This design was run with modified .lib files in place of the original ASAP7 PDK's. Gate delays, capacitances and power were changed (see the excerpt below), so these are not the results of the original ASAP7. The PDK's .lef, .gds and wire RC files are unchanged.

[config.mk]
export PLATFORM = asap7
export DESIGN_NAME = if_fetch_stage
export DESIGN_NICKNAME = d
export VERILOG_FILES = /design/src/rtl/if_pkg.sv /design/src/rtl/if_pc_reg.sv /design/src/rtl/if_fetch_stage.sv
export SDC_FILE = /design/constraint.sdc
export NUM_CORES = 1
export LEC_CHECK = 0
export BUFFER_PORTS_ARGS = -buffer_cell BUFx2_ASAP7_75t_R
export CAP_MARGIN = 20
export CORE_MARGIN = 1.2
export CORE_UTILIZATION = 55
export CORNER = WC
export DETAILED_ROUTE_END_ITERATION = 12
export GPL_TIMING_DRIVEN = 0
export PLACE_DENSITY = 0.91
export SYNTH_ARGS = -nofsm -noshare
export SYNTH_HDL_FRONTEND = slang
export SYNTH_SLANG_ARGS = --single-unit
export WC_NLDM_LIB_FILES = /design/modified/asap7sc7p5t_AO_RVT_SS_nldm_211120.lib /design/modified/asap7sc7p5t_INVBUF_RVT_SS_nldm_220122.lib /design/modified/asap7sc7p5t_OA_RVT_SS_nldm_211120.lib /design/modified/asap7sc7p5t_SIMPLE_RVT_SS_nldm_211120.lib /design/modified/asap7sc7p5t_SEQ_RVT_SS_nldm_220123.lib
[constraint.sdc]
# times in ps, capacitances in fF
create_clock -name clk -period 850 [get_ports clk]
set_input_delay 127.5 -clock clk [delete_from_list [all_inputs] [get_ports clk]]
set_output_delay 127.5 -clock clk [all_outputs]
set_load 0.5 [all_outputs]
[src/rtl/if_pkg.sv]
`default_nettype none
// ============================================================================
// Package     : if_pkg
// Description : Shared types and constants for the instruction-fetch stage.
// Revision    : 1.0 - initial release
// ============================================================================
package if_pkg;

  // Fetch controller states
  typedef enum logic [1:0] {
    FETCH = 2'd0,
    WAIT  = 2'd1,
    VALID = 2'd2
  } if_state_e;

  // Instruction presented downstream out of reset (addi x0, x0, 0)
  localparam logic [31:0] NOP_INSTR       = 32'h0000_0013;
  // Instruction addresses are word aligned
  localparam logic [31:0] ADDR_ALIGN_MASK = 32'hFFFF_FFFC;

  // Clear the byte-offset bits of a redirect target
  function automatic logic [31:0] align_addr(input logic [31:0] addr);
    return addr & ADDR_ALIGN_MASK;
  endfunction

endpackage
`default_nettype wire

[src/rtl/if_pc_reg.sv]
`default_nettype none
// ============================================================================
// Module      : if_pc_reg
// Description : Program counter register. Loads either the sequential
//               successor (pc + PC_INC) or an aligned redirect target.
// Revision    : 1.0 - initial release
// ============================================================================
module if_pc_reg
  import if_pkg::*;
#(
  parameter logic [31:0] RESET_PC = 32'h0000_0000,
  parameter logic [31:0] PC_INC   = 32'd4
) (
  input  logic        clk,
  input  logic        rst_n,
  input  logic        load_i,
  input  logic        sel_redirect_i,
  input  logic [31:0] redirect_pc_i,
  output logic [31:0] pc_o,
  output logic [31:0] pc_inc_o
);

  logic [31:0] pc_q;
  logic [31:0] pc_d;

  // Sequential successor wraps silently at the top of the address space
  assign pc_inc_o = pc_q + PC_INC;
  assign pc_o     = pc_q;

  // Select the next PC: hold, sequential step, or aligned redirect target
  always_comb begin
    pc_d = pc_q;
    if (load_i) begin
      pc_d = sel_redirect_i ? align_addr(redirect_pc_i) : pc_inc_o;
    end
  end

  // PC register
  always_ff @(posedge clk or negedge rst_n) begin
    if (!rst_n) begin
      pc_q <= RESET_PC;
    end else begin
      pc_q <= pc_d;
    end
  end

endmodule
`default_nettype wire

[src/rtl/if_fetch_stage.sv]
`default_nettype none
// ============================================================================
// Module      : if_fetch_stage
// Description : Instruction-fetch stage. Single-outstanding req/gnt/rvalid
//               fetch, one-entry instruction buffer, IF/ID write strobe,
//               downstream stall and branch/jump redirect handling.
// Revision    : 1.0 - initial release
// ============================================================================
module if_fetch_stage
  import if_pkg::*;
#(
  parameter logic [31:0] RESET_PC = 32'h0000_0000,
  parameter logic [31:0] PC_INC   = 32'd4
) (
  input  logic        clk,
  input  logic        rst_n,
  input  logic        stall,
  input  logic        redirect,
  input  logic [31:0] redirect_pc,
  output logic        imem_req,
  output logic [31:0] imem_addr,
  input  logic        imem_gnt,
  input  logic        imem_rvalid,
  input  logic [31:0] imem_rdata,
  output logic [31:0] next_pc,
  output logic [31:0] instr_out,
  output logic        ifid_write
);

  if_state_e   state_q, state_d;
  logic        squash_q, squash_d;
  logic        req_q;
  logic [31:0] instr_q, instr_d;
  logic [31:0] next_pc_q, next_pc_d;
  logic        pc_load;
  logic        pc_sel_redirect;
  logic [31:0] pc;
  logic [31:0] pc_inc;

  if_pc_reg #(
    .RESET_PC (RESET_PC),
    .PC_INC   (PC_INC)
  ) u_pc_reg (
    .clk            (clk),
    .rst_n          (rst_n),
    .load_i         (pc_load),
    .sel_redirect_i (pc_sel_redirect),
    .redirect_pc_i  (redirect_pc),
    .pc_o           (pc),
    .pc_inc_o       (pc_inc)
  );

  // State, squash flag, registered request and instruction buffer.
  // The request register follows the next state so imem_req is a flop
  // output and stays low while reset is held.
  always_ff @(posedge clk or negedge rst_n) begin
    if (!rst_n) begin
      state_q   <= FETCH;
      squash_q  <= 1'b0;
      req_q     <= 1'b0;
      instr_q   <= NOP_INSTR;
      next_pc_q <= '0;
    end else begin
      state_q   <= state_d;
      squash_q  <= squash_d;
      req_q     <= (state_d == FETCH);
      instr_q   <= instr_d;
      next_pc_q <= next_pc_d;
    end
  end

  // Next state: handshake progress, redirect squashing, buffer capture, PC updates
  always_comb begin
    state_d         = state_q;
    squash_d        = squash_q;
    instr_d         = instr_q;
    next_pc_d       = next_pc_q;
    pc_load         = 1'b0;
    pc_sel_redirect = 1'b0;
    case (state_q)
      FETCH: begin
        if (redirect) begin
          pc_load         = 1'b1;
          pc_sel_redirect = 1'b1;
        end
        // A grant coinciding with a redirect was for the old PC: squash its data
        if (req_q && imem_gnt) begin
          state_d  = WAIT;
          squash_d = redirect;
        end
      end
      WAIT: begin
        if (redirect) begin
          pc_load         = 1'b1;
          pc_sel_redirect = 1'b1;
          if (imem_rvalid) begin
            state_d  = FETCH;
            squash_d = 1'b0;
          end else begin
            squash_d = 1'b1;
          end
        end else if (imem_rvalid) begin
          if (squash_q) begin
            squash_d = 1'b0;
            state_d  = FETCH;
          end else begin
            instr_d   = imem_rdata;
            next_pc_d = pc_inc;
            state_d   = VALID;
          end
        end
      end
      VALID: begin
        if (redirect) begin
          pc_load         = 1'b1;
          pc_sel_redirect = 1'b1;
          state_d         = FETCH;
        end else if (!stall) begin
          pc_load = 1'b1;
          state_d = FETCH;
        end
      end
      default: begin
        state_d  = FETCH;
        squash_d = 1'b0;
      end
    endcase
  end

  // Outputs: IF/ID strobe is combinational, everything else comes from flops
  always_comb begin
    ifid_write = (state_q == VALID) && !stall && !redirect;
    imem_req   = req_q;
    imem_addr  = pc;
    instr_out  = instr_q;
    next_pc    = next_pc_q;
  end

endmodule
`default_nettype wire
[asap7_excerpts/config.mk]
# From asap7/config.mk (excerpt)
# A value set with ?= is a default, which the design's own settings replace.
export DONT_USE_CELLS          = *x1p*_ASAP7* *xp*_ASAP7*
export DONT_USE_CELLS          += SDF* ICG*
export PLACE_DENSITY ?= 0.60
export MIN_ROUTING_LAYER       ?= M2
export MIN_CLK_ROUTING_LAYER   ?= M4
export MAX_ROUTING_LAYER       ?= M7
[asap7_excerpts/tech.lef]
# From asap7/lef/asap7_tech_1x_201209.lef (excerpt)
LAYER M1
  TYPE ROUTING ;
  DIRECTION VERTICAL ;
  PITCH 0.036 ;
  WIDTH 0.018 ;
END M1
LAYER M2
  TYPE ROUTING ;
  DIRECTION HORIZONTAL ;
  WIDTH 0.018 ;
  PITCH 0.045 0.036 ;
END M2
LAYER M3
  TYPE ROUTING ;
  DIRECTION VERTICAL ;
  PITCH 0.036 ;
  WIDTH 0.018 ;
END M3
LAYER M4
  TYPE ROUTING ;
  DIRECTION HORIZONTAL ;
  PITCH 0.048 ;
  WIDTH 0.024 ;
END M4
LAYER M5
  TYPE ROUTING ;
  DIRECTION VERTICAL ;
  PITCH 0.048 ;
  WIDTH 0.024 ;
END M5
LAYER M6
  TYPE ROUTING ;
  DIRECTION HORIZONTAL ;
  PITCH 0.064 ;
  WIDTH 0.032 ;
END M6
LAYER M7
  TYPE ROUTING ;
  DIRECTION VERTICAL ;
  PITCH 0.064 ;
  WIDTH 0.032 ;
  TYPE ROUTING ;
  DIRECTION VERTICAL ;
END M7
# From asap7/lef/asap7sc7p5t_28_R_1x_220121a.lef (excerpt)
SITE asap7sc7p5t
  CLASS CORE ;
  SIZE 0.054 BY 0.270 ;
END asap7sc7p5t
[asap7_excerpts/setRC.tcl]
# From asap7/setRC.tcl (excerpt)
# Resistance in kohm and capacitance in fF, per um of wire. Final timing uses extracted values instead.
set_layer_rc -layer M2 -resistance 4.62311E-02 -capacitance 1.84542E-01
set_layer_rc -layer M3 -resistance 3.63251E-02 -capacitance 1.53955E-01
set_layer_rc -layer M4 -resistance 2.03083E-02 -capacitance 1.89434E-01
set_layer_rc -layer M5 -resistance 1.93005E-02 -capacitance 1.71593E-01
set_layer_rc -layer M6 -resistance 1.18619E-02 -capacitance 1.76146E-01
set_layer_rc -layer M7 -resistance 1.25311E-02 -capacitance 1.47030E-01
set_wire_rc -signal -resistance 3.23151E-02 -capacitance 1.73323E-01
set_wire_rc -clock -resistance 5.13971E-02 -capacitance 1.44549E-01
[asap7_excerpts/modified/cells.lib]
/* modified .lib (not the original values) */
/* Excerpt of the modified library that the flow read. Cells: for some kinds of gate, the type with
   the most total area after synthesis of run 1. Some cells of the worst setup path after synthesis
   of run 1 are included. Delay tables are given for some arcs of that path, cut to the rows and
   columns near its slews and loads. Further tables are examples, with their first few index points
   only. Units and nominal conditions, the same in each file, are given once. Everything else is
   left out. */
/* /design/modified/asap7sc7p5t_AO_RVT_SS_nldm_211120.lib (modified) */
library (asap7sc7p5t_AO_RVT_SS_nldm_211120) {
  delay_model : table_lookup;
  capacitive_load_unit (1,ff);
  leakage_power_unit : "1pW";
  time_unit : "1ps";
  voltage_unit : "1V";
  input_threshold_pct_fall : 50;
  input_threshold_pct_rise : 50;
  nom_voltage : 0.63;
  output_threshold_pct_fall : 50;
  output_threshold_pct_rise : 50;
  slew_lower_threshold_pct_fall : 10;
  slew_lower_threshold_pct_rise : 10;
  slew_upper_threshold_pct_fall : 90;
  slew_upper_threshold_pct_rise : 90;
  lu_table_template (delay_template_7x7_x1) {
    variable_1 : input_net_transition;
    variable_2 : total_output_net_capacitance;
  }
  power_lut_template (power_template_7x7_x1) {
    variable_1 : input_transition_time;
    variable_2 : total_output_net_capacitance;
  }
  cell (AO21x1_ASAP7_75t_R) {
    area : 0.08748;
    leakage_power () {
      value : 2090.2;
    }
    pin (Y) {
      direction : output;
      function : "(A1 * A2) + (B)";
      timing () {
        related_pin : "A1";
        timing_sense : positive_unate;
        timing_type : combinational;
        cell_rise (delay_template_7x7_x1) {
          index_1 ("5, 10");
          index_2 ("0.72, 1.44, 2.88");
          values ( \
            "18.8884, 22.9077, 30.3129", \
            "19.855, 23.8767, 31.2808" \
          );
        }
      }
      internal_power () {
        related_pin : "B";
        when : "(!A1 * !A2)";
        rise_power (power_template_7x7_x1) {
          index_1 ("5, 10");
          index_2 ("0.72, 1.44");
          values ( \
            "0.0619255, 0.063957", \
            "0.0601318, 0.0622418" \
          );
        }
      }
    }
    pin (A1) {
      direction : input;
      capacitance : 0.401315;
      rise_capacitance : 0.401315;
      fall_capacitance : 0.395507;
    }
    pin (A2) {
      direction : input;
      capacitance : 0.412037;
      rise_capacitance : 0.411851;
      fall_capacitance : 0.412037;
    }
    pin (B) {
      direction : input;
      capacitance : 0.41273;
      rise_capacitance : 0.409766;
      fall_capacitance : 0.41273;
    }
  }
}
/* /design/modified/asap7sc7p5t_INVBUF_RVT_SS_nldm_220122.lib (modified) */
library (asap7sc7p5t_INVBUF_RVT_SS_nldm_211120) {
  lu_table_template (delay_template_7x7_x1) {
    variable_1 : input_net_transition;
    variable_2 : total_output_net_capacitance;
  }
  power_lut_template (power_template_7x7_x1) {
    variable_1 : input_transition_time;
    variable_2 : total_output_net_capacitance;
  }
  cell (BUFx2_ASAP7_75t_R) {
    area : 0.0729;
    leakage_power () {
      value : 1565.3;
    }
    pin (Y) {
      direction : output;
      function : "A";
      timing () {
        related_pin : "A";
        timing_sense : positive_unate;
        timing_type : combinational;
        cell_rise (delay_template_7x7_x1) {
          index_1 ("20, 40");
          index_2 ("2.88, 5.76");
          values ( \
            "32.3568, 41.2527", \
            "38.6362, 47.5404" \
          );
        }
      }
      internal_power () {
        related_pin : "A";
        rise_power (power_template_7x7_x1) {
          index_1 ("5, 10");
          index_2 ("1.44, 2.88, 5.76");
          values ( \
            "0.110917, 0.115969, 0.119922", \
            "0.109383, 0.114266, 0.118262" \
          );
        }
      }
    }
    pin (A) {
      direction : input;
      capacitance : 0.471045;
      rise_capacitance : 0.471045;
      fall_capacitance : 0.470929;
    }
  }
  cell (INVx1_ASAP7_75t_R) {
    area : 0.04374;
    leakage_power () {
      value : 1067.81;
    }
    pin (Y) {
      direction : output;
      function : "!A";
      timing () {
        related_pin : "A";
        timing_sense : negative_unate;
        timing_type : combinational;
        cell_rise (delay_template_7x7_x1) {
          index_1 ("40, 80");
          index_2 ("1.44, 2.88");
          values ( \
            "19.5831, 26.9412", \
            "26.2811, 36.4445" \
          );
        }
      }
    }
    pin (A) {
      direction : input;
      capacitance : 0.463013;
      rise_capacitance : 0.463013;
      fall_capacitance : 0.46249;
    }
  }
}
/* /design/modified/asap7sc7p5t_OA_RVT_SS_nldm_211120.lib (modified) */
library (asap7sc7p5t_OA_RVT_SS_nldm_211120) {
  lu_table_template (delay_template_7x7_x1) {
    variable_1 : input_net_transition;
    variable_2 : total_output_net_capacitance;
  }
  cell (OA21x2_ASAP7_75t_R) {
    area : 0.10206;
    leakage_power () {
      value : 2121.33;
    }
    pin (Y) {
      direction : output;
      function : "(A1 * B) + (A2 * B)";
      timing () {
        related_pin : "A1";
        timing_sense : positive_unate;
        timing_type : combinational;
        cell_rise (delay_template_7x7_x1) {
          index_1 ("5, 10");
          index_2 ("1.44, 2.88");
          values ( \
            "20.5342, 24.4797", \
            "21.5753, 25.5262" \
          );
        }
      }
    }
    pin (A1) {
      direction : input;
      capacitance : 0.559175;
      rise_capacitance : 0.554081;
      fall_capacitance : 0.559175;
    }
    pin (A2) {
      direction : input;
      capacitance : 0.591787;
      rise_capacitance : 0.591787;
      fall_capacitance : 0.590938;
    }
    pin (B) {
      direction : input;
      capacitance : 0.579453;
      rise_capacitance : 0.579453;
      fall_capacitance : 0.572846;
    }
  }
}
/* /design/modified/asap7sc7p5t_SIMPLE_RVT_SS_nldm_211120.lib (modified) */
library (asap7sc7p5t_SIMPLE_RVT_SS_nldm_211120) {
  lu_table_template (delay_template_7x7_x1) {
    variable_1 : input_net_transition;
    variable_2 : total_output_net_capacitance;
  }
  cell (AND2x2_ASAP7_75t_R) {
    area : 0.08748;
    leakage_power () {
      value : 1897.11;
    }
    pin (Y) {
      direction : output;
      function : "(A * B)";
      timing () {
        related_pin : "A";
        timing_sense : positive_unate;
        timing_type : combinational;
        cell_rise (delay_template_7x7_x1) {
          index_1 ("5, 10");
          index_2 ("1.44, 2.88, 5.76");
          values ( \
            "18.6989, 22.4482, 29.0519", \
            "19.6411, 23.3886, 29.9969" \
          );
        }
      }
    }
    pin (A) {
      direction : input;
      capacitance : 0.357997;
      rise_capacitance : 0.357997;
      fall_capacitance : 0.349723;
    }
    pin (B) {
      direction : input;
      capacitance : 0.39231;
      rise_capacitance : 0.39191;
      fall_capacitance : 0.39231;
    }
  }
  cell (NAND2x1_ASAP7_75t_R) {
    area : 0.08748;
    leakage_power () {
      value : 897.512;
    }
    pin (Y) {
      direction : output;
      function : "(!A) + (!B)";
      timing () {
        related_pin : "A";
        timing_sense : negative_unate;
        timing_type : combinational;
        cell_rise (delay_template_7x7_x1) {
          index_1 ("5, 10");
          index_2 ("0.72, 1.44, 2.88");
          values ( \
            "17.0587, 22.4678, 33.058", \
            "18.9325, 24.388, 35.0222" \
          );
        }
      }
    }
    pin (A) {
      direction : input;
      capacitance : 1.07288;
      rise_capacitance : 1.07288;
      fall_capacitance : 1.03521;
    }
    pin (B) {
      direction : input;
      capacitance : 1.07236;
      rise_capacitance : 1.07225;
      fall_capacitance : 1.07236;
    }
  }
  cell (NOR2x1_ASAP7_75t_R) {
    area : 0.08748;
    leakage_power () {
      value : 1907.07;
    }
    pin (Y) {
      direction : output;
      function : "(!A * !B)";
      timing () {
        related_pin : "A";
        timing_sense : negative_unate;
        timing_type : combinational;
        cell_rise (delay_template_7x7_x1) {
          index_1 ("5, 10, 20");
          index_2 ("0.72, 1.44");
          values ( \
            "10.8769, 14.5039", \
            "12.1499, 15.8039", \
            "14.3537, 18.035" \
          );
        }
      }
    }
    pin (A) {
      direction : input;
      capacitance : 0.817978;
      rise_capacitance : 0.79439;
      fall_capacitance : 0.817978;
    }
    pin (B) {
      direction : input;
      capacitance : 0.831419;
      rise_capacitance : 0.831419;
      fall_capacitance : 0.82992;
    }
  }
  cell (OR4x1_ASAP7_75t_R) {
    area : 0.10206;
    leakage_power () {
      value : 774.713;
    }
    pin (Y) {
      direction : output;
      function : "(A) + (B) + (C) + (D)";
      timing () {
        related_pin : "D";
        timing_sense : positive_unate;
        timing_type : combinational;
        cell_fall (delay_template_7x7_x1) {
          index_1 ("5, 10");
          index_2 ("1.44, 2.88, 5.76, 11.52");
          values ( \
            "53.0698, 61.5818, 75.6134, 100.449", \
            "53.9446, 62.4271, 76.4749, 101.312" \
          );
        }
      }
    }
    pin (A) {
      direction : input;
      capacitance : 0.498589;
      rise_capacitance : 0.498589;
      fall_capacitance : 0.496053;
    }
    pin (B) {
      direction : input;
      capacitance : 0.458892;
      rise_capacitance : 0.453133;
      fall_capacitance : 0.458892;
    }
    pin (C) {
      direction : input;
      capacitance : 0.455268;
      rise_capacitance : 0.448152;
      fall_capacitance : 0.455268;
    }
    pin (D) {
      direction : input;
      capacitance : 0.472451;
      rise_capacitance : 0.463762;
      fall_capacitance : 0.472451;
    }
  }
  cell (TIEHIx1_ASAP7_75t_R) {
    area : 0.04374;
    leakage_power () {
      value : 1.03824;
    }
    pin (H) {
      direction : output;
      function : "1";
    }
  }
  cell (XNOR2x2_ASAP7_75t_R) {
    area : 0.16038;
    leakage_power () {
      value : 2919.16;
    }
    pin (Y) {
      direction : output;
      function : "(A * B) + (!A * !B)";
      timing () {
        related_pin : "A";
        timing_sense : positive_unate;
        timing_type : combinational;
        when : "B";
        cell_rise (delay_template_7x7_x1) {
          index_1 ("5, 10, 20");
          index_2 ("1.44, 2.88, 5.76");
          values ( \
            "20.9468, 24.8126, 31.4919", \
            "21.8161, 25.6833, 32.3632", \
            "23.5295, 27.3895, 34.0716" \
          );
        }
      }
    }
    pin (A) {
      direction : input;
      capacitance : 0.84806;
      rise_capacitance : 0.847294;
      fall_capacitance : 0.84806;
    }
    pin (B) {
      direction : input;
      capacitance : 0.807264;
      rise_capacitance : 0.807264;
      fall_capacitance : 0.727229;
    }
  }
}
/* /design/modified/asap7sc7p5t_SEQ_RVT_SS_nldm_220123.lib (modified) */
library (asap7sc7p5t_SEQ_RVT_SS_nldm_220123) {
  lu_table_template (delay_template_7x7) {
    variable_1 : input_net_transition;
    variable_2 : total_output_net_capacitance;
  }
  power_lut_template (passive_power_template_7x1) {
    variable_1 : input_transition_time;
  }
  cell (DFFASRHQNx1_ASAP7_75t_R) {
    area : 0.37908;
    leakage_power () {
      value : 5205.71;
    }
    pin (QN) {
      direction : output;
      function : "IQN";
      timing () {
        related_pin : "CLK";
        timing_sense : non_unate;
        timing_type : rising_edge;
        cell_rise (delay_template_7x7) {
          index_1 ("5, 10, 20");
          index_2 ("0.72, 1.44, 2.88");
          values ( \
            "56.5583, 62.6564, 72.7683", \
            "57.9398, 64.049, 74.1579", \
            "60.7285, 66.8435, 76.9537" \
          );
        }
      }
    }
    pin (CLK) {
      direction : input;
      capacitance : 0.403603;
      rise_capacitance : 0.403603;
      fall_capacitance : 0.403058;
      internal_power () {
        when : "(!D * !RESETN * !SETN * !QN)";
        rise_power (passive_power_template_7x1) {
          index_1 ("5, 10, 20");
          values ( \
            "0.23774, 0.23598, 0.233191" \
          );
        }
      }
    }
    pin (D) {
      direction : input;
      capacitance : 0.490864;
      rise_capacitance : 0.490864;
      fall_capacitance : 0.485174;
    }
    pin (RESETN) {
      direction : input;
      capacitance : 0.654743;
      rise_capacitance : 0.654743;
      fall_capacitance : 0.651991;
    }
    pin (SETN) {
      direction : input;
      capacitance : 0.954561;
      rise_capacitance : 0.954561;
      fall_capacitance : 0.954087;
    }
    ff (IQN,IQNN) {
      clear : "!SETN";
      clocked_on : "CLK";
      next_state : "!D";
      preset : "!RESETN";
    }
  }
}
# results with the modified .lib
; ---- After elaboration in Yosys (flattened, before gate mapping)
; Cells that the tools add are included.
[op_classes]
add_sub_neg = 1
eq_ne = 4
n_mux = 19
n_bitwise = 3
reduce_logical = 11
[op_table]
columns = operator, n
row1 = 32-bit by 3-bit adder with 32-bit output (second input constant), 1
row2 = 32-bit 2-to-1 mux, 1
row3 = 2-bit 2-to-1 mux, 7
row4 = 1-bit 2-to-1 mux, 8
row5 = 2-bit case mux with 3 select lines, 1
row6 = 2-bit zero test, 2
row7 = 4-bit AND reduction, 1
row8 = 1-bit logical AND, 3
row9 = 3-bit inequality test (second input constant), 1
row10 = 1-bit NOT, 3
row11 = 1-bit case mux with 3 select lines, 1
row12 = 3-bit AND reduction, 1
row13 = 3-bit OR reduction, 1
row14 = 2-bit by 1-bit == test with 1-bit output (second input constant), 1
row15 = 2-bit == test (second input constant), 1
row16 = 1-bit zero test, 2
row17 = 2-bit inequality test (second input constant), 1
row18 = 1-bit case mux with 2 select lines, 1
row19 = 2-bit OR reduction, 1
[totals]
reg_bits = 100
input_bits = 70
out_inout_bits = 98
elab_cells = 44

; ---- Logic depth before layout (Yosys ltp)
; Gate-level depths: netlist of run 1.
[depth]
ltp_word = 5
depth_mapped = 9
ltp_nobuf = 6

; ---- Modules after synthesis
; From an unflattened synthesis of run 1, not the netlist that was laid out.
[hier_totals]
cells_unflattened = 661
hier_area_um2 = 90.892
[modules_own_cells]
columns = module, instances, cells_each, area_per_inst_um2, seq_area_each_um2
row1 = if_fetch_stage, 1, 364, 54.500, 25.777
row2 = if_pc_reg, 1, 297, 36.392, 11.372

; ---- Worst setup path before layout of run 1
; Ideal clock, no wire load.
[synth_timing]
path_type = input port to output port
start = in stall
end = out ifid_write
arrival_time_ps = 304.5
path_slack_ps = 418.0
path_stages = 4
cell_sequence = OR4x1 -> INVx1 -> BUFx2 -> BUFx2
[synth_between]
elab_chain_cells = 3
[synth_rtl]
columns = element, line
row1 = start: declaration, if_fetch_stage.sv:17  ; input logic stall,
row2 = 1-bit zero test, if_fetch_stage.sv:132  ; ifid_write = (state_q == VALID) && !stall && !redirect;
row3 = 1-bit logical AND (2 in a row), if_fetch_stage.sv:132
row4 = end: declaration, if_fetch_stage.sv:27  ; output logic ifid_write
; No other way between the ends.

; ---- Worst setup path in the final report of run 1
[layout_timing]
start = reg state_q[1]
end = out ifid_write
[layout_between]
elab_chain_cells = 3
[layout_rtl]
columns = element, line
row1 = start: declaration, if_fetch_stage.sv:30  ; if_state_e state_q, state_d;
row2 = start signal: assignment, if_fetch_stage.sv:64  ; state_q <= state_d;
row3 = 2-bit == test, if_fetch_stage.sv:132
row4 = 1-bit logical AND (2 in a row), if_fetch_stage.sv:132
; No other way between the ends.

; ---- Cells and area after synthesis of run 1, for the excerpt's cell types
[synth_cell_usage]
columns = cell_type, n, total_area_um2
row1 = DFFASRHQNx1, 96, 36.392
row2 = BUFx2, 100, 7.290
row3 = AO21x1, 74, 6.474
row4 = INVx1, 106, 4.636
row5 = AND2x2, 51, 4.461
row6 = NAND2x1, 21, 1.837
row7 = XNOR2x2, 10, 1.604
row8 = OA21x2, 13, 1.327
row9 = OR4x1, 13, 1.327
row10 = NOR2x1, 8, 0.700
row11 = TIEHIx1, 1, 0.044
row12 = types not in the excerpt (22), 106, 13.486
row13 = all cells, 599, 79.578

; ---- Worst setup path after synthesis of run 1, arc by arc
; Ideal clock, no wire load.
[synth_launch]
path_type = input port to output port
port_arrival_ps = 127.5
[synth_arcs]
columns = cell_type, pins, edges, in_slew_ps, load_fF, arc_delay_ps, out_arrival_ps
row1 = OR4x1, D to Y, fall to fall, 0.0, 4.15, 66.9, 194.4
row2 = INVx1, A to Y, fall to rise, 47.2, 2.62, 27.2, 221.7
row3 = BUFx2, A to Y, rise to rise, 35.0, 3.77, 39.8, 261.5
row4 = BUFx2, A to Y, rise to rise, 30.2, 5.28, 43.0, 304.5
[synth_path_end]
arrival_time_ps = 304.5
t_required_ps = 722.5
path_slack_ps = 418.0

# results with the modified .lib
==> results.md, run 1 <==
* Status: finished, final reports clean
* Max stage delay cell, worst path: OR4x1
* Sum of negative setup slack at 0 ps
* Routed length on M2 at 643 µm
* LEAKAGE at 1040 nW
* Pwr dens at 4180 mW/mm²
* Antenna Nets Post-Route at 0
* Area of all placed cells without fillers at 100 µm²
* Global-route total usage across every layer at 10.8%
* Drt drc at 0
* Critical path arrival at 452 ps
* Worst relative slew slack at 73.2%
* Endpoints failing hold at 0
* Portion of synthesized cell area occupied by the leading cell type at 45.7%
* Height of the chip at 14.4 µm
* Number of ports placed on the die boundary at 168
* Mean number of vias per cell at 6.49
* Relative area change from synthesis to final layout at 26.0%
* Delay-heaviest family, CP: buffers and inverters
* Routed wire length on M3 at 854 µm
* Quantity of I/O buffers inserted on ports at 161
* Critical-path cell list: BUFx2 -> OR4x1 -> INVx1 -> BUFx2 -> BUFx2 -> BUFx2
* Maximum fanout encountered on the critical timing path at 10
* Max Cap Violations at 0
* Cell count after synthesis at 599
* Weighted congestion at the end of routability-driven global placement at 0.590
* Critical Path Max Stage Delay at 76 ps
* Highest-count cells in the layout ignoring fill and taps: BUFx2, INVx1, DFFASRHQNx1, TIEHIx1, AO21x1
* Clock latency on the worst-skew pair at 88 ps
* Worst vdd ir at 1.84 mV
* Die Width at 14.4 µm
* Ys flop type: DFFASRHQNx1
* Cell type with the highest aggregate area in the netlist: DFFASRHQNx1
* Top achievable clock speed at 1720 MHz
* Clk sink count at 96
* CTS H-tree lvls at 3
* Amount of wire on M4 after detailed routing at 293 µm
* Number of distinct library cells after synthesis at 33
* Die area at 208 µm²
* Required time at the endpoint of the critical path at 723 ps
* Most prevalent standard cell on the critical path: BUFx2
* # fillers at 760
* Synth Cell Area at 79.6 µm²
* Number of max-slew violations in the final report at 0
* Flop and latch count out of synthesis at 96
* N_diodes at 0
* Core area at 139 µm²
* Number of cells upsized or downsized after cts at 0
* Buffer cell driving the clock tree root: BUFx4
* Endpoint type of the worst setup path: primary output
* TritonCTS clock tree: done
* Average footprint of a synthesized cell at 0.133 µm²
* Transition time of the tightest slew-check pin at 85.8 ps
* Pin count of the biggest net entering global routing at 44
* Post-detailed-placement cell area at 98.8 µm²
* Initial standard-cell utilization of the core at 57.4%
* Total setup buffers inserted after CTS at 0
* Most frequent standard cell in the layout excluding fill and tap cells: BUFx2
* Congestion Overflow GR at 0
* Critical Setup Path Class: register to primary output
* Share of the cycle needed by the critical path after routing at 68.2%
* Maximum buffer depth of the clock tree at 2
* Final layout net count at 941
* Number of buffers inserted during clock tree synthesis at 9
* Kind of launch point of the worst setup path: register
* Estimated wirelength of the detail-placed design at 1.44 mm
* Post-CTS clock slew at the launch and capture registers of the worst setup and hold paths at 37 ps
* Crit path buf inv count at 5
* Via count of the routed design at 6247
* Sequential share of the synthesized area at 45.7%
* Time the final worst path needs with I/O delays and setup at 580 ps
* Number of optimization iterations in the first detailed-route pass at 4
* Synthesis warning total at 1
* First-pass GRT wire length at 2.87 mm
* Total wire length after detailed routing at 1.88 mm
* Leading cell types by total area after synthesis: DFFASRHQNx1, BUFx2, AO21x1
* 1st-iter DRT viols at 136
* WL/cell at 1.95 µm
* Final setup violating endpoints at 0
* Hold_buf cts at 0
* Via count of the first global-routing pass at 5693
* Path class of the lowest-slack min-delay path: primary input to async pin
* Number of standard-cell rows in the floorplan at 43
* Unrepaired setup endpoints after global routing: no
* Share of layout cells above drive strength 1 at 45.1%
* FFs w/ async S/R, synth at 100%
* Clk_skew at 6.71 ps
==> layout make-up <==
type,instances,area (µm²),area share [%]
timing repair buffer,163,12.4,12.4
clock inverter,7,0.554,0.553
multi-input combinational,284,29.8,29.7
tap,86,2.51,2.50
clock buffer,9,0.919,0.916
tie,100,4.37,4.36
sequential,96,36.4,36.3
buffer,111,8.66,8.64
inverter,106,4.64,4.62
==> kinds of logic after synthesis <==
| group | count (synthesis) | synth area share [%] |
|---|---|---|
| AO/OA/AOI/OAI | 135 | 18.9 |
| XOR/XNOR | 14 | 2.89 |
| buffers and inverters | 217 | 16.7 |
| flip-flops | 96 | 45.7 |
| other | 2 | 0.110 |
| AND/OR/NAND/NOR | 135 | 15.7 |
==> cell usage after synthesis (all sizes together), types with 8 or more instances <==
master     number
OA21           13
OR3            13
NAND2          21
AO21           74
AO222          12
OR4            13
DFFASRHQN      96
AND2           51
BUF           111
NOR2            8
INV           106
AND3            8
OR2             9
XNOR2          14
==> path summary, 6_finish.rpt <==
path                                              startpoint                             to  slack (ps)  cells after the start
worst min register to register       next_pc[26]$_DFFE_PN0P_        next_pc[26]$_DFFE_PN0P_          59                      1
worst min-delay path                                   rst_n      instr_out[30]$_DFFE_PN0P_          55                      1
worst max-delay path                    state_q[1]$_DFF_PN0_                     ifid_write         270                      6
min in group clk                     next_pc[26]$_DFFE_PN0P_        next_pc[26]$_DFFE_PN0P_          59                      1
max in group asynchronous                              rst_n  u_pc_reg.pc_o[10]$_DFFE_PN0P_         664                      3
worst max register to register  u_pc_reg.pc_o[2]$_DFFE_PN0P_  u_pc_reg.pc_o[21]$_DFFE_PN0P_         399                      9
==> layer usage <==
layer	GRT usage (%)	vias up	part of all wire (%)
M2	25.1	3258	34
M5	3.84	0	4.5
M3	20.8	586	46
M7	0	-	0
M6	0	0	0
M4	3.51	96	16
M1	-	2307	-
==> sequential cells by signal (all words and copies together), names as in the netlist <==
| name | count |
|---|---|
| state_q | 2 |
| instr_out | 32 |
| squash_q | 1 |
| next_pc | 30 |
| u_pc_reg.pc_o | 30 |
| imem_req | 1 |
==> stage by stage <==
step / setup WS [ps] / power [mW] / hold slack (ps) / instances / util (%)
6_report: 270 / 0.419 / 54.6 / 962 / 72.4
5_1_grt: 250 / 0.436 / 49.0 / 962 / 72.4
4_1_cts: 271 / 0.420 / 53.0 / 962 / 72.4
3_5_place_dp: 310 / 0.374 / 58.9 / 946 / 71.3
3_3_place_gp: 309 / 0.370 / 58.7 / 944 / 70.8
2_1_floorplan: 418 / 0.313 / 56.2 / 697 / -
==> power by group <==
part	switching, mW	total (mW)	internal (mW)
clock network	0.0335	0.0480	0.0145
logic	0.0784	0.179	0.100
registers	0.0183	0.191	0.173
total	0.130	0.419	0.287
==> worst reg2reg max path, stage delays in order (launching register included) <==
cell         delay, ps
DFFASRHQNx1         97
OR5x1               64
BUFx6f              31
OR3x1               42
BUFx6f              31
BUFx12f             28
OR4x1               57
NAND2x1             28
AO222x2             31
BUFx3               21
(Power assumes the default switching activity.)
==> run 2, diff against run 1 <==
--- a/config.mk
+++ b/config.mk
@@ -8,11 +8,11 @@
 export BUFFER_PORTS_ARGS = -buffer_cell BUFx2_ASAP7_75t_R
 export CAP_MARGIN = 20
 export CORE_MARGIN = 1.2
-export CORE_UTILIZATION = 55
+export CORE_UTILIZATION = 54
 export CORNER = WC
 export DETAILED_ROUTE_END_ITERATION = 12
 export GPL_TIMING_DRIVEN = 0
-export PLACE_DENSITY = 0.91
+export PLACE_DENSITY = 0.9
 export SYNTH_ARGS = -nofsm -noshare
 export SYNTH_HDL_FRONTEND = slang
 export SYNTH_SLANG_ARGS = --single-unit
==> constraint.sdc (replaced) <==
# times in ps, capacitances in fF
create_clock -name clk -period 595 [get_ports clk]
set_input_delay 89.25 -clock clk [delete_from_list [all_inputs] [get_ports clk]]
set_output_delay 89.25 -clock clk [all_outputs]
set_load 0.5 [all_outputs]
# results with the modified .lib
==> run 2 against run 1 <==
Against the previous run: core utilization shrank 2.4 points; cell area rose by 0.22%; hold slack worse by 32 ps; critical path type unchanged; highest routed layer is now M6.
==> results.md, run 2 (synthesized netlist as in run 1, its figures left out) <==
* Clk network pwr share at 12.0% (+0.5 points)
* Sum of negative setup slack at 0 ps (unchanged)
* Unrepaired setup endpoints after global routing: no
* Highest-count cells in the layout ignoring fill and taps: BUFx2, INVx1, DFFASRHQNx1, TIEHIx1, AO21x1
* Number of max-slew violations in the final report at 0 (unchanged)
* Global-route total usage across every layer at 10.7% (-0.076 points)
* Weighted congestion at the end of routability-driven global placement at 0.610 (+3.4%)
* Status: finished, final reports clean
* Worst r2r dst: u_pc_reg.pc_o[21]$_DFFE_PN0P_
* Area of combinational cells with multiple inputs at 29.8 µm² (unchanged)
* Total setup buffers inserted after CTS at 0 (unchanged)
* Via count of the first global-routing pass at 5686 (-0.12%)
* Post-CTS clock slew at the launch and capture registers of the worst setup and hold paths at 36 ps (about the same)
* Number of buffers inserted during clock tree synthesis at 9 (unchanged)
* Reg2reg setup slack at 148 ps (-252 ps)
* Maximum fanout encountered on the critical timing path at 10 (unchanged)
* Die area at 211 µm² (+1.5%)
* Estimated wirelength of the detail-placed design at 1.46 mm (+1.1%)
* WL/cell at 1.94 µm (-0.37%)
* Portion of total power attributed to sequential cells at 45.3% (-0.4 points)
* Mean number of vias per cell at 6.39 (-1.6%)
* Share of the cycle needed by the critical path after routing at 91.0%
* TritonCTS clock tree: done
* Buffer cell driving the clock tree root: BUFx4
* Via count of the routed design at 6157 (-1.4%)
* Height of the chip at 14.5 µm (+0.77%)
* Most frequent standard cell in the layout excluding fill and tap cells: BUFx2
* Initial standard-cell utilization of the core at 55.4% (-2.1 points)
* Number of cells on the worst reg-to-reg path at 9 (unchanged)
* Max Cap Violations at 0 (unchanged)
* Launching element of the worst setup path: state_q[0]$_DFF_PN0_
* Hold_buf cts at 0 (unchanged)
* Kind of launch point of the worst setup path: register
* Final layout net count at 941 (unchanged)
* Number of standard-cell rows in the floorplan at 44 (+2.3%)
* Number of ports placed on the die boundary at 168 (unchanged)
* Net switching share of the total power at 30.4% (-0.69 points)
* Area taken by flip-flops and latches at 36.4 µm² (unchanged)
* Congestion Overflow GR at 0 (unchanged)
* Transition time of the tightest slew-check pin at 92.0 ps (+6.26 ps)
* Critical path arrival at 452 ps (about the same)
* Drt drc at 0 (unchanged)
* LEAKAGE at 1030 nW (about the same)
* Final worst slack at 53.8 ps (-216 ps)
* Endpoints failing hold at 0 (unchanged)
* Top achievable clock speed at 1850 MHz
* Worst hold slack at 22.6 ps (-32.0 ps)
* Pin count of the biggest net entering global routing at 44 (unchanged)
* Antenna Nets Post-Route at 0 (unchanged)
* Clk_skew at 6.64 ps (-0.0754 ps)
* Crit path capture: ifid_write
* Clk sink count at 96 (unchanged)
* Minimum setup slack after placement at 133 ps (-177 ps)
* Core area at 144 µm² (+3.7%)
* Pwr dens at 5990 mW/mm² (+43%)
* # fillers at 733 (-3.6%)
* Internal cell power at 0.418 mW (+45%)
* Number of cells upsized or downsized after cts at 0 (unchanged)
* Non-Filler Instances at 964 (+0.21%)
* Path class of the lowest-slack min-delay path: primary input to async pin
* Endpoint type of the worst setup path: primary output
* CTS H-tree lvls at 3 (unchanged)
* Clock latency on the worst-skew pair at 85 ps (-2 ps)
* Relative area change from synthesis to final layout at 26.3%
* Time the final worst path needs with I/O delays and setup at 541 ps
* Utilization of the core after routing at 69.9% (-2.4 points)
* Maximum buffer depth of the clock tree at 2 (unchanged)
* Number of optimization iterations in the first detailed-route pass at 4 (unchanged)
* Post-detailed-placement cell area at 98.8 µm² (about the same)
* Flip-flop count of the largest register after layout at 32 (unchanged)
* First-pass GRT wire length at 2.87 mm (unchanged)
* Switch Pwr at 0.183 mW (+41%)
* Total power at 0.602 mW (+44%)
* Comb pwr share at 42.7% (-0.2 points)
* Area of all placed cells without fillers at 100 µm² (+0.22%)
* Number of placed instances with taps included at 948 (+0.21%)
* Worst relative slew slack at 71.2% (-2.0 points)
* Critical Setup Path Class: register to primary output
* 1st-iter DRT viols at 198 (+46%)
* Quantity of I/O buffers inserted on ports at 161 (unchanged)
* Die Width at 14.5 µm (+0.77%)
* Share of layout cells above drive strength 1 at 44.7% (-0.34 points)
* Worst vdd ir at 1.46 mV (-21%)
* Total wire length after detailed routing at 1.87 mm (-0.16%)
* N_diodes at 0 (unchanged)
* Final setup violating endpoints at 0 (unchanged)
* Required time at the endpoint of the critical path at 506 ps (-217 ps)
* Beginning of the worst register-to-register path: u_pc_reg.pc_o[3]$_DFFE_PN0P_
## run 2: critical path, cell delays in order, from the launching register on
cell and delay [ps]:
DFFASRHQNx1 82, INVx1 29, OR4x1 73, INVx1 34, BUFx2 53, BUFx2 57, BUFx2 36
## run 2: cell type report
cell class | instances | share of cell area (%)
Tie cell | 100 | 4.35
Inverter | 106 | 4.61
Clock buffer | 11 | 1.35
Sequential cell | 96 | 36.2
Multi-Input combinational cell | 284 | 29.7
Clock inverter | 5 | 0.276
Buffer | 111 | 8.62
Tap cell | 88 | 2.55
Timing Repair Buffer | 163 | 12.3
## run 2: metal layers
| metal | vias up | track usage, % | routed length (µm) |
|---|---|---|---|
| M1 | 2307 | - | - |
| M5 | 3 | 3.26 | 70 |
| M4 | 93 | 3.42 | 287 |
| M7 | - | 0 | 0 |
| M3 | 541 | 21.2 | 874 |
| M6 | 0 | 0 | 5 |
| M2 | 3213 | 24.7 | 634 |
## run 2: power by group through the flow
stage,sequential (mW),clock (mW),combinational [mW]
2_1_floorplan,0.273,0,0.174
3_3_place_gp,0.276,0,0.252
5_1_grt,0.276,0.0782,0.273
4_1_cts,0.273,0.0735,0.259
3_5_place_dp,0.277,0,0.256
6_report,0.273,0.0721,0.257
## run 2: worst min path at each step
stage | start | end | cells past startpoint
2_1_floorplan | next_pc[26]$_DFFE_PN0P_ | next_pc[26]$_DFFE_PN0P_ | 1
3_3_place_gp | next_pc[26]$_DFFE_PN0P_ | next_pc[26]$_DFFE_PN0P_ | 1
3_5_place_dp | next_pc[26]$_DFFE_PN0P_ | next_pc[26]$_DFFE_PN0P_ | 1
4_1_cts | rst_n | instr_out[3]$_DFFE_PN0P_ | 1
5_1_grt | rst_n | instr_out[3]$_DFFE_PN0P_ | 1
6_report | rst_n | instr_out[3]$_DFFE_PN0P_ | 1
